==> config.mk <==
export PLATFORM = ihp-sg13g2
export DESIGN_NAME = cpu68k_bus_master
export DESIGN_NICKNAME = d
export VERILOG_FILES = /design/src/rtl/cpu68k_bus_master.sv
export SDC_FILE = /design/constraint.sdc
export NUM_CORES = 1
export LEC_CHECK = 0
export BUFFER_PORTS_ARGS = -buffer_cell sg13g2_buf_4
export CAP_MARGIN = 20
export CORE_UTILIZATION = 35
export CTS_CLUSTER_SIZE = 6
export DETAILED_ROUTE_END_ITERATION = 12
export RECOVER_POWER = 100
export SLEW_MARGIN = 20
export SYNTH_ARGS = -nofsm -noshare
export SYNTH_HDL_FRONTEND = slang
export SYNTH_SLANG_ARGS = --single-unit
==> constraint.sdc <==
create_clock -name clk -period 1.3 [get_ports clk]
set_input_delay 0.13 -clock clk [delete_from_list [all_inputs] [get_ports clk]]
set_output_delay 0.13 -clock clk [all_outputs]
set_load 0.02 [all_outputs]
==> src/rtl/cpu68k_bus_master.sv <==
// 68k-style bus initiator: one request -> setup, strobe until dtack or timeout, recover, done pulse.
// Define DTACK_SYNC_EN to pass dtack through a 2-flop synchronizer (adds 2 cycles of ack latency).
module cpu68k_bus_master #(
    parameter int SETUP_CYCLES    = 1,
    parameter int TIMEOUT_CYCLES  = 16,
    parameter int RECOVERY_CYCLES = 1
) (
    input  logic       clk,
    input  logic       rst,
    input  logic       req,
    input  logic       req_rw,
    input  logic [7:0] req_wdata,
    output logic       req_ready,
    output logic       done,
    output logic       rsp_err,
    output logic [7:0] rsp_rdata,
    output logic       cs,
    output logic       ds,
    output logic       rw,
    output logic [7:0] data_out,
    output logic       data_oe,
    input  logic [7:0] data_in,
    input  logic       dtack
);

    localparam int TMAX0 = (TIMEOUT_CYCLES > SETUP_CYCLES) ? TIMEOUT_CYCLES : SETUP_CYCLES;
    localparam int TMAX  = (TMAX0 > RECOVERY_CYCLES) ? TMAX0 : RECOVERY_CYCLES;
    localparam int TW    = $clog2(TMAX + 1);

    typedef enum logic [1:0] {IDLE, SETUP, STROBE, RECOVER} state_t;

    state_t        state, state_nxt;
    logic [TW-1:0] timer, timer_nxt, timer_inc;
    logic          err, err_nxt;
    logic          cs_nxt, ds_nxt, rw_nxt, data_oe_nxt, done_nxt, rsp_err_nxt;
    logic [7:0]    data_out_nxt, rsp_rdata_nxt;
    logic          dtack_s;

`ifdef DTACK_SYNC_EN
    logic [1:0] dtack_sync;

    // Idle-high reset value so a fresh reset never looks like an acknowledge.
    always_ff @(posedge clk or posedge rst) begin
        if (rst) dtack_sync <= 2'b11;
        else     dtack_sync <= {dtack_sync[0], dtack};
    end

    assign dtack_s = dtack_sync[1];
`else
    assign dtack_s = dtack;
`endif

    assign req_ready = (state == IDLE);
    assign timer_inc = (timer == {TW{1'b1}}) ? timer : timer + 1'b1;

    always_ff @(posedge clk or posedge rst) begin
        if (rst) begin
            state     <= IDLE;
            timer     <= '0;
            err       <= 1'b0;
            cs        <= 1'b0;
            ds        <= 1'b0;
            rw        <= 1'b1;
            data_out  <= 8'h00;
            data_oe   <= 1'b0;
            done      <= 1'b0;
            rsp_err   <= 1'b0;
            rsp_rdata <= 8'h00;
        end else begin
            state     <= state_nxt;
            timer     <= timer_nxt;
            err       <= err_nxt;
            cs        <= cs_nxt;
            ds        <= ds_nxt;
            rw        <= rw_nxt;
            data_out  <= data_out_nxt;
            data_oe   <= data_oe_nxt;
            done      <= done_nxt;
            rsp_err   <= rsp_err_nxt;
            rsp_rdata <= rsp_rdata_nxt;
        end
    end

    always_comb begin
        state_nxt     = state;
        timer_nxt     = timer;
        err_nxt       = err;
        cs_nxt        = cs;
        ds_nxt        = ds;
        rw_nxt        = rw;
        data_out_nxt  = data_out;
        data_oe_nxt   = data_oe;
        done_nxt      = 1'b0;
        rsp_err_nxt   = rsp_err;
        rsp_rdata_nxt = rsp_rdata;

        case (state)
            IDLE: begin
                if (req) begin
                    state_nxt    = SETUP;
                    timer_nxt    = '0;
                    cs_nxt       = 1'b1;
                    rw_nxt       = req_rw;
                    data_out_nxt = req_wdata;
                    data_oe_nxt  = ~req_rw;
                end
            end
            SETUP: begin
                if (timer >= TW'(SETUP_CYCLES - 1)) begin
                    state_nxt = STROBE;
                    timer_nxt = '0;
                    ds_nxt    = 1'b1;
                end else begin
                    timer_nxt = timer_inc;
                end
            end
            STROBE: begin
                // An acknowledge on the timeout edge still counts as success.
                if (!dtack_s || timer >= TW'(TIMEOUT_CYCLES - 1)) begin
                    state_nxt   = RECOVER;
                    timer_nxt   = '0;
                    ds_nxt      = 1'b0;
                    cs_nxt      = 1'b0;
                    data_oe_nxt = 1'b0;
                    rw_nxt      = 1'b1;
                    err_nxt     = dtack_s;
                    if (!dtack_s && rw) rsp_rdata_nxt = data_in;
                end else begin
                    timer_nxt = timer_inc;
                end
            end
            RECOVER: begin
                if (timer >= TW'(RECOVERY_CYCLES - 1) && dtack_s) begin
                    state_nxt   = IDLE;
                    done_nxt    = 1'b1;
                    rsp_err_nxt = err;
                end else if (timer >= TW'(TIMEOUT_CYCLES - 1)) begin
                    state_nxt   = IDLE;
                    done_nxt    = 1'b1;
                    rsp_err_nxt = 1'b1;
                end else begin
                    timer_nxt = timer_inc;
                end
            end
            default: state_nxt = IDLE;
        endcase
    end

endmodule

# Word-level counts from Yosys, hierarchy flattened
# Index checks and enable logic that the tools add are counted.
# totals
register_bits,30
inputBits,21
output_inout_bits,23
word_cells,63
# op_classes
n_addsub,1
n_lt_le_gt_ge,1
n_eq_ne,9
mux,25
n_bitwise,1
reduce_logical,15
# op_table
op,count
two-way mux 5 bit,5
one-hot mux 5 bit (4 select lines),1
AND reduction 3 bit,4
two-way mux 1 bit,10
two-way mux 2 bit,4
!= test 2 bit (second input constant),4
one-hot mux 1 bit (2 select lines),4
one-hot mux 2 bit (4 select lines),1
AND reduction 2 bit,4
nonzero test 2 bit,3
adder 5 x 1 -> 5 bit (second input constant),1
equality test 5 bit (second input constant),1
greater-or-equal comparator 5 x 4 -> 1 bit (second input constant),1
equality test 2 bit (second input constant),2
!= test 3 bit (second input constant),1
equality test 2 x 1 -> 1 bit (second input constant),1
logical NOT 2 bit,1
logical AND 1 bit,1
logical NOT 1 bit,1
logical OR 1 bit,1
inverter 1 bit,1

# Longest topological paths before layout
# depth
word_depth,5
mapped_depth,6
mapped_depth_nobuf,4

# Worst setup path after synthesis
# No wires, ideal clock.
# synth_path
kind,register -> register
startpoint,register state[1]
endpoint,register data_out[2]
setup_time_ns,0.119
arrival_time_ns,0.863
t_required_ns,1.181
setup_slack_ns,0.318
stages_incl_launch_ff,6
path_buffers,2
synth_period_minus_slack_ns,0.982
cell_sequence,dfrbpq_1 buf_8 nor2_1 nand2_2 buf_4 mux2_1
# synth_between
elab_chain_len,2
# synth_lines
element,line,text
from (decl),32,"state_t state, state_nxt;"
from (signal assigned),70,state <= state_nxt;
logical NOT 2 bit,n/a,
net req_ready,13,"output logic req_ready,"
AND reduction 2 bit (no source line),n/a,
to (signal assigned),76,data_out <= data_out_nxt;
to (decl),20,"output logic [7:0] data_out,"
# The timed path passes the listed nets, and every way through them passes these cells.
# A chain may end at the register's enable or synchronous reset.

# Worst setup path after layout
# layout_path
startpoint,register state[0]
endpoint,register data_out[3]
# layout_between
elab_chain_len,2
# layout_lines
element,line,text
logical NOT 2 bit,97,case (state)
AND reduction 2 bit (no source line),n/a,
# No other way between the ends.

==> results.md <==
* Multiplexer share of the synthesized area at 0.1229
* Via/cell ratio at 5.760
* Chip height at 117.2 um
* CTS tree: done
* Crit path kind: register to register
* Hold buffers post-CTS at 0
* WP buf/inv at 1
* Root buffer cell: buf_4
* Setup Buffers After CTS at 0
* Most frequent cells in the layout: 31 x buf_1, 30 x dfrbpq_1, 28 x buf_4
* Static leakage at 237.7 nW
* PortBufs at 43
* Initial drt markers at 34
* Worst setup startpoint: state[0]
* Largest net degree at the start of global routing at 9
* Place WS at about 0.25 ns
* Cell taking the most area after synthesis: dfrbpq_1
* Critical Path Fanout Max at 8
* CTS Buf Count at 9
* Placed wire-length estimate at 3611 um
* Hold Fails Final Rpt at 0
* Initial antenna violation count at 0
* Post-synthesis simple-gate area fraction at 0.1413
* PD cells at around 1100 mW/mm2
* Clock sinks at 30
* Register-to-register setup slack at between 0.2 and 0.25 ns
* Layout fillers at 378
* Via count at just under 1000
* R2R cell count at 4
* Post-synthesis cell area at 0.002362 mm2
* Cell variety after synth at 24
* Flop and latch count out of synthesis at 30
* Num rows at 21
* XOR/XNOR share of the synthesized area at 0
* Area added between synthesis and finish at 26.27%
* Hold Crit Class: input port to register
* Syn Inst Count at 110
* Htree depth at 3
* Type of origin of the critical path: register
* Skew final at 0.005699 ns
* Share of cells above drive strength 1 at 0.1813
* DRC at 0
* Metal3 WL post-DR at 1872 um
* Period utilisation layout at 0.8238
* Max-cap violations at 0
* Pwr Total at 0.003384 W
* Syn Nets at roughly 130
* Setup repair after global routing missed its margin: false
* Final Critical Period at 1.071 ns
* Required time of the worst setup path at approximately 1.4 ns
* Final Max Slew Viols at 0
* Cell count after placement at 160
* Setup violators final at 0
* Crit-path cells: nor2_1, nand2_1, buf_2, mux2_1
* Compound-Gate Fraction of Synth Area at 0.07676
* Final core utilization at 0.4605
* Synth area leaders: dfrbpq_1 62%, mux2_1 12%, o21ai_1 3.1%
* Commonest non-fill, non-tap cell in the layout: buf_1
* CTS max path bufs at 2
* Post-synth top area share at 0.6221
* Yosys warns at 1
* Final nets at 192
* Routed Antenna Nets at 0
* Vias in the first global route at ~1100
* Critical Path AT at 1.17 ns
* Gr ovfl total at 0
* WL final at 4413 um
* Final Wtd Congestion at around 0.49
* Crit end category: register
* Tapcell Cnt at 0
* Instance count on the critical path at 4
* Crit path to: data_out[3]
* Starting density of the core at 0.3647
* Wl on Metal2 at between 2000 and 2500 um
* Latest clock arrival within the worst-skew pair at between 0.2 and 0.25 ns
* CP max-delay cell: nand2_1
* TNS Setup at 0 ns
* First-pass GRT wire length at 7012 um
* Mean Syn Cell Area at roughly 21 um2
* Register area share after synthesis at 0.6221
* DRT Pass-1 Iters at 4
* Ports at 44
* Die Wd at roughly 120 um
* Status: complete, no violations
* CP max stage delay at about 0.25 ns
* Reg2reg end: data_out[3]
* Reg clk slew, reported paths at 0.04 ns
* Fmax achieved at 0.9338 GHz
* Peak supply drop at ~5.3 mV
* Crit path max-delay family: simple AND/OR/NAND/NOR gates
* Die area at about 0.014 mm2
* ANT cells at 0
* Slew margin rel. at 0.8559
* Metal4 routed WL at 94 um
* Reg-to-reg startpoint: state[0]
* Non-filler cells, final at around 170
* Least-Margin Pin Slew at around 0.36 ns
* Fin worst setup slack at 0.2291 ns
* Total Routing Usage GR at 0.04800
* Post-cts sizing count at 0
* Drt wl/cell at 25.81 um
* Core area at 0.006477 mm2
* Largest family of logic cells by synthesized area: simple AND/OR/NAND/NOR gates
* Max-fanout violation count at 0
## synth_stat cells (all sizes together)
library cell and number:
nand3b 2, nand2b 2, a21oi 7, nor2b 5, or2 1, nor3 4, nand4 2, o21ai 8
mux2 16, dfrbpq 30, inv 9, nor2 3, and3 2, and4 1, nand3 6, and2 1
buf 2, a21o 1, a22oi 3, nand2 5
## through the flow
step / hold slack (ns) / area [um2]
2_1_floorplan: 0.2117 / 2362
3_3_place_gp: 0.2816 / 3016
3_5_place_dp: 0.2862 / 3016
4_1_cts: 0.06845 / 3157
5_1_grt: 0.05716 / 2983
6_report: 0.07650 / 2983
## worst min-delay path by stage
stage             from      end  slack (ns)  depth (start not counted)
3_3_place_gp   data_oe  data_oe        0.28                          2
6_report        req_rw       rw        0.08                          2
5_1_grt         req_rw       rw        0.06                          2
4_1_cts         req_rw       rw        0.07                          2
2_1_floorplan   req_rw       rw        0.21                          1
3_5_place_dp        cs       cs        0.29                          2
## report_power, final
part | switching [W] | internal [W]
clock network | 0.000210 | 0.000257
logic | 0.000532 | 0.000410
registers | 0.000159 | 0.00182
## sequential cells by signal, indices dropped and copies added (netlist names)
signal,flops
data_out,8
rsp_rdata,8
timer,5
state,2
cs,1
data_oe,1
done,1
ds,1
err,1
rsp_err,1
rw,1
## final cells by class
cell class / instances / area, um2 / share of cell area
clock inverters: 2 / 10.89 / 0.003650
repair buffers: 52 / 524.4 / 0.1758
multi-input cells: 69 / 798.3 / 0.2676
flip-flops and latches: 30 / 1470 / 0.4927
inverters: 9 / 48.99 / 0.01642
clock buffers: 9 / 130.6 / 0.04380
## kinds of logic (layout without fill, tap and decap cells)
group	after synthesis	count (layout)
flops	30	30
compound gates	19	19
mux	16	16
buf+inv	11	72
simple gates	34	34
## routing by layer
layer / GRT usage / vias up / part of all wire
Metal1: - / 532 / -
Metal4: 0 / 0 / 0.021
Metal3: 0.07332 / 23 / 0.42
Metal2: 0.1255 / 430 / 0.55
Metal5: 0 / - / 0
Note: power is estimated with default switching activity, not from simulation.
